==> src/rtl/ddu_pkg.sv <==
// Shared definitions for the debug display unit memory loader:
// FSM encoding, chunk field layout and debounce default.
package ddu_pkg;

  localparam logic [0:0] ST_IDLE  = 1'b0;
  localparam logic [0:0] ST_WRITE = 1'b1;

  localparam int DEBOUNCE_DEFAULT = 50000;

  localparam int CHUNK_W    = 12;
  localparam int CHUNK0_LSB = 0;
  localparam int CHUNK1_LSB = 12;
  localparam int CHUNK2_LSB = 24;
  localparam int CHUNK2_W   = 8;

  localparam logic [1:0] CHUNK_LAST = 2'd2;

  // The third chunk only has room for the low 8 switch bits.
  function automatic logic [31:0] insert_chunk(input logic [31:0]        word,
                                               input logic [1:0]         idx,
                                               input logic [CHUNK_W-1:0] sw);
    logic [31:0] result;
    result = word;
    case (idx)
      2'd0:    result[CHUNK0_LSB +: CHUNK_W]  = sw;
      2'd1:    result[CHUNK1_LSB +: CHUNK_W]  = sw;
      2'd2:    result[CHUNK2_LSB +: CHUNK2_W] = sw[CHUNK2_W-1:0];
      default: result = word;
    endcase
    return result;
  endfunction

endpackage

==> src/rtl/btn_debounce.sv <==
// Push-button conditioning: 2-flop synchronizer, stability counter and
// a one-cycle pulse on each debounced 0->1 transition.
module btn_debounce #(
  parameter int DEBOUNCE_CYCLES = ddu_pkg::DEBOUNCE_DEFAULT
) (
  input  logic clk_5M,
  input  logic reset,
  input  logic btn_raw,
  output logic level,
  output logic press
);

  localparam int CNT_W = $clog2(DEBOUNCE_CYCLES + 1);
  localparam logic [CNT_W-1:0] CNT_LAST = CNT_W'(DEBOUNCE_CYCLES - 1);

  logic             sync_q1;
  logic             sync_q2;
  logic [CNT_W-1:0] stable_cnt;
  logic             level_d;

  // NOTE: sequential state uses non-blocking assignments so every flop
  // samples pre-edge values regardless of statement order.
  always_ff @(posedge clk_5M or posedge reset) begin
    if (reset) begin
      sync_q1 <= 1'b0;
      sync_q2 <= 1'b0;
    end else begin
      sync_q1 <= btn_raw;
      sync_q2 <= sync_q1;
    end
  end

  // Level flips only after an unbroken run of disagreeing samples.
  always_ff @(posedge clk_5M or posedge reset) begin
    if (reset) begin
      stable_cnt <= '0;
      level      <= 1'b0;
    end else if (sync_q2 != level) begin
      if (stable_cnt == CNT_LAST) begin
        level      <= sync_q2;
        stable_cnt <= '0;
      end else begin
        stable_cnt <= stable_cnt + 1'b1;
      end
    end else begin
      stable_cnt <= '0;
    end
  end

  always_ff @(posedge clk_5M or posedge reset) begin
    if (reset) level_d <= 1'b0;
    else       level_d <= level;
  end

  assign press = level & ~level_d;

endmodule

==> src/rtl/ddu_mem_loader.sv <==
// Assembles a 32-bit word from three 12-bit switch entries and issues one
// acknowledged write per word to the data memory debug port.
module ddu_mem_loader
  import ddu_pkg::*;
#(
  parameter int DEBOUNCE_CYCLES = DEBOUNCE_DEFAULT,
  parameter int ADDR_W          = 8
) (
  input  logic              clk_5M,
  input  logic              reset,
  input  logic [11:0]       sw_data,
  input  logic              load_btn,
  input  logic              abort,
  output logic [ADDR_W-1:0] mem_addr,
  output logic [31:0]       mem_wdata,
  output logic              mem_we,
  input  logic              mem_ack,
  output logic [1:0]        chunk_idx,
  output logic              busy,
  output logic [7:0]        wr_count
);

  logic       state;
  logic       btn_level;
  logic       press;

  btn_debounce #(
    .DEBOUNCE_CYCLES(DEBOUNCE_CYCLES)
  ) u_deb (
    .clk_5M (clk_5M),
    .reset  (reset),
    .btn_raw(load_btn),
    .level  (btn_level),
    .press  (press)
  );

  // Presses and aborts are only honoured in IDLE; a committed request
  // stays on the bus until the memory acknowledges it.
  always_ff @(posedge clk_5M or posedge reset) begin
    if (reset) begin
      state     <= ST_IDLE;
      mem_addr  <= '0;
      mem_wdata <= '0;
      mem_we    <= 1'b0;
      busy      <= 1'b0;
      chunk_idx <= 2'd0;
      wr_count  <= 8'd0;
    end else begin
      case (state)
        ST_IDLE: begin
          if (abort) begin
            chunk_idx <= 2'd0;
          end else if (press) begin
            mem_wdata <= insert_chunk(mem_wdata, chunk_idx, sw_data);
            if (chunk_idx == CHUNK_LAST) begin
              chunk_idx <= 2'd0;
              mem_we    <= 1'b1;
              busy      <= 1'b1;
              state     <= ST_WRITE;
            end else begin
              chunk_idx <= chunk_idx + 2'd1;
            end
          end
        end
        ST_WRITE: begin
          if (mem_ack) begin
            mem_we   <= 1'b0;
            busy     <= 1'b0;
            mem_addr <= mem_addr + 1'b1;
            wr_count <= wr_count + 8'd1;
            state    <= ST_IDLE;
          end
        end
        default: state <= ST_IDLE;
      endcase
    end
  end

  logic unused_level;
  assign unused_level = btn_level;

endmodule

==> config.mk <==
export PLATFORM = ihp-sg13g2
export DESIGN_NAME = ddu_mem_loader
export DESIGN_NICKNAME = d
export VERILOG_FILES = /design/src/rtl/ddu_pkg.sv /design/src/rtl/btn_debounce.sv /design/src/rtl/ddu_mem_loader.sv
export SDC_FILE = /design/constraint.sdc
export NUM_CORES = 1
export LEC_CHECK = 0
export BUFFER_PORTS_ARGS = -buffer_cell sg13g2_buf_2
export CAP_MARGIN = 20
export CORE_UTILIZATION = 40
export CTS_CLUSTER_SIZE = 4
export DETAILED_ROUTE_END_ITERATION = 8
export GPL_TIMING_DRIVEN = 0
export PLACE_DENSITY_LB_ADDON = 0.25
export SYNTH_ARGS = -nofsm -noshare
export SYNTH_HDL_FRONTEND = slang
export SYNTH_SLANG_ARGS = --single-unit
==> constraint.sdc <==
create_clock -name clk_5M -period 2.5 [get_ports clk_5M]
set_clock_uncertainty 0.05 [all_clocks]
set_input_delay 0.5 -clock clk_5M [delete_from_list [all_inputs] [get_ports clk_5M]]
set_output_delay 0.5 -clock clk_5M [all_outputs]
set_load 0.02 [all_outputs]
==> reports/qor.yml <==
outcome:
  status: "finished, violations left"
  violations: "max-fanout violations"
yosys:
  yosysUniqueCellTypes: 24
  synthCells: 231
  synth_comb_area_leader: "simple AND/OR/NAND/NOR gates"
  synth_xor_area_share_pct: 8.57
  ys_seq_elements: 72
  yosysTopAreaCellShare_pct: 65.1
  synth.mux.area_fraction_pct: 11.1
  synth_area_mm2: 0.00542
  yosys_warnings: 1
  yosys.area.top_type: "dfrbpq_1"
  syn_nets: 248
  ys_seq_area_share_pct: 65.1
  synth_compound_area_share_pct: 0.937
  synth-simple-area-share_pct: 12.1
  yosys-top-cells-area: "dfrbpq_1 65%, mux2_1 11%, xnor2_1 7.2%"
  syn_area_per_cell_um2: 23.5
sta:
  drv_slew: 0
  fmaxAchievable_mhz: 637
  final.period_utilization_pct: 62.8
  whs_ns: 0.152
  rsz0062_at_grt: "false"
  worstMarginPinSlew_ns: 0.297
  setup_violations: 0
  fin_crit_ns: 1.57
  drv_fanout: 1
  finalHoldViolations: 0
  tns_ns: 0
  slew_headroom_pct: 88.2
finish:
  finish.utilization_pct: 50.3
  fin_area_mm2: 0.00660
  syn2layout_area_growth_pct: 21.8
  layout_commonest_cell: "dfrbpq_1"
  stdcell_count: 342
  drive_gt1_share_pct: 26.6
  nets: 353
  antenna_cells: 0
  final_cell_mix: "72 x dfrbpq_1, 70 x buf_2, 33 x mux2_1"
setup_path:
  worst_setup_path_end_kind: "flip-flop"
  cpMostUsedCell: "buf_1"
  critical_path_class: "reg2reg"
  crit_fanout: 8
  max_stage_delay_ns: 0.24
  start_kind: "flip-flop"
  required_ns: 2.66
  crit_arrival_ns: 1.73
  cp_cell_sequence: "buf_4 > buf_1 > nor4_1 > nor2b_2 > buf_8 > buf_1 > mux2_1"
  cpMaxStageDelayCell: "nor2b_2"
flow_run:
  maxCapViolations: 0
power_and_ir_drop:
  leakagePower_uw: 0.448
  p_per_area_mw_per_mm2: 368
  ir_drop_v: 0.00376
place:
  dpl_cell_area_mm2: 0.00617
  placedCellCount: 317
  portBuffers: 68
  gp_congestion: 0.496
  dp_hpwl_mm: 6.98
detailed_routing:
  vias_per_cell: 5.70
  totalWireLength_mm: 8.95
  vias: 1949
  drt_first_pass_iters: 4
  drtIter0Drc: 55
  post_drt_wl_per_cell_um: 26.2
  ant_nets: 0
  drc: 0
hold_path:
  hp-class: "reg2reg"
clock_tree:
  cts_tree: "built"
  cts_hold_buf: 0
  cts.sinks: 72
  cts_made_buffers: 17
  clkSlewWorstSetupHoldPaths_ns: 0.03
  clk_path_buf_depth: 2
  postCtsSetupBuffers: 0
  htreeDepth: 4
  cts_resized: 0
  clk_latency_ns: 0.33
  clockRootBuffer: "buf_4"
floorplan:
  initial_core_util_pct: 41.3
  io_pins: 69
  core_area_mm2: 0.0131
  taps: 0
  die_y_um: 151
  rows: 30
  die-area_mm2: 0.0229
  die_w_um: 151
global_route:
  antenna_found_initial: 0
  grt_pass1_vias: 2151
  overflow: 0
  grt_use_total_pct: 5.55
  grt_pass1_wl_mm: 14.2
  grt_max_degree: 17
==> through the flow <==
stage | setup WS (ns) | power (uW)
3_3_place_gp | -0.0295 | 1650
3_5_place_dp | 0.745 | 1650
5_1_grt | 0.778 | 2500
2_1_floorplan | 0.488 | 1620
4_1_cts | 0.911 | 2450
6_report | 0.930 | 2430
==> area by class of cell <==
cell class                 count  area [um^2]
fill                         725         6520
multi-input combinational    145         1770
timing repair buffer          86          748
clock inverter                 8         43.5
sequential                    72         3530
inverter                       7         38.1
buffer                         7         85.3
clock buffer                  17          392
==> Yosys cell counts <==
| cell type | instances |
|---|---|
| a21o_1 | 1 |
| a22oi_1 | 1 |
| and2_1 | 2 |
| buf_1 | 2 |
| buf_2 | 2 |
| buf_4 | 2 |
| buf_8 | 1 |
| dfrbpq_1 | 72 |
| inv_1 | 7 |
| mux2_1 | 33 |
| nand2_1 | 12 |
| nand2b_1 | 5 |
| nand3_1 | 7 |
| nand4_1 | 8 |
| nor2_1 | 24 |
| nor2b_1 | 2 |
| nor2b_2 | 1 |
| nor3_1 | 5 |
| nor4_1 | 5 |
| o21ai_1 | 3 |
| or2_1 | 2 |
| or4_1 | 2 |
| xnor2_1 | 27 |
| xor2_1 | 5 |
==> logic make-up (layout without fill, tap and decap cells) <==
family / Yosys count / after routing
multiplexers: 33 / 33
AO/OA/AOI/OAI: 5 / 5
AND/OR/NAND/NOR: 75 / 75
XOR/XNOR: 32 / 32
buffers and inverters: 14 / 125
flip-flops: 72 / 72
==> critical path, delay by kind of cell, from the launching register on <==
family,cells,cell delay (ns)
buf+inv,4,0.55
simple gates,2,0.46
mux,1,0.22
flops,1,0.17
==> path summary, 6_finish.rpt <==
kind | start | endpoint | slack [ns] | cells after the start
hold / removal | u_deb.sync_q1$_DFF_PP0_ | u_deb.sync_q2$_DFF_PP0_ | 0.15 | 0
hold reg to reg | u_deb.sync_q1$_DFF_PP0_ | u_deb.sync_q2$_DFF_PP0_ | 0.15 | 0
max in group asynchronous | reset | busy$_DFFE_PP0P_ | 1.35 | 5
setup / recovery | state$_DFF_PP0_ | mem_wdata[5]$_DFFE_PP0P_ | 0.93 | 7
setup reg to reg | state$_DFF_PP0_ | mem_wdata[5]$_DFFE_PP0P_ | 0.93 | 7
min in group asynchronous | reset | mem_wdata[7]$_DFFE_PP0P_ | 0.54 | 3
==> sequential cells by signal (all words and copies together) (netlist names) <==
name,cells
mem_wdata,32
u_deb.stable_cnt,16
wr_count,8
u_deb.sync_q2,1
u_deb.level,1
mem_addr,8
chunk_idx,2
state,1
u_deb.level_d,1
u_deb.sync_q1,1
busy,1
==> metal layers <==
| metal | vias up | GRT usage (%) | routed length, um |
|---|---|---|---|
| Metal1 | 1058 | - | - |
| Metal5 | - | 0 | 0 |
| Metal4 | 0 | 0 | 45 |
| Metal2 | 876 | 14.5 | 5090 |
| Metal3 | 15 | 8.44 | 3810 |
==> power breakdown <==
group	total, uW	switching (uW)	internal [uW]
sequential	1580	5.90	1570
clock	795	304	491
combinational	55.5	34.0	21.5
total	2430	344	2080
Note: power is estimated with default switching activity, not from simulation.
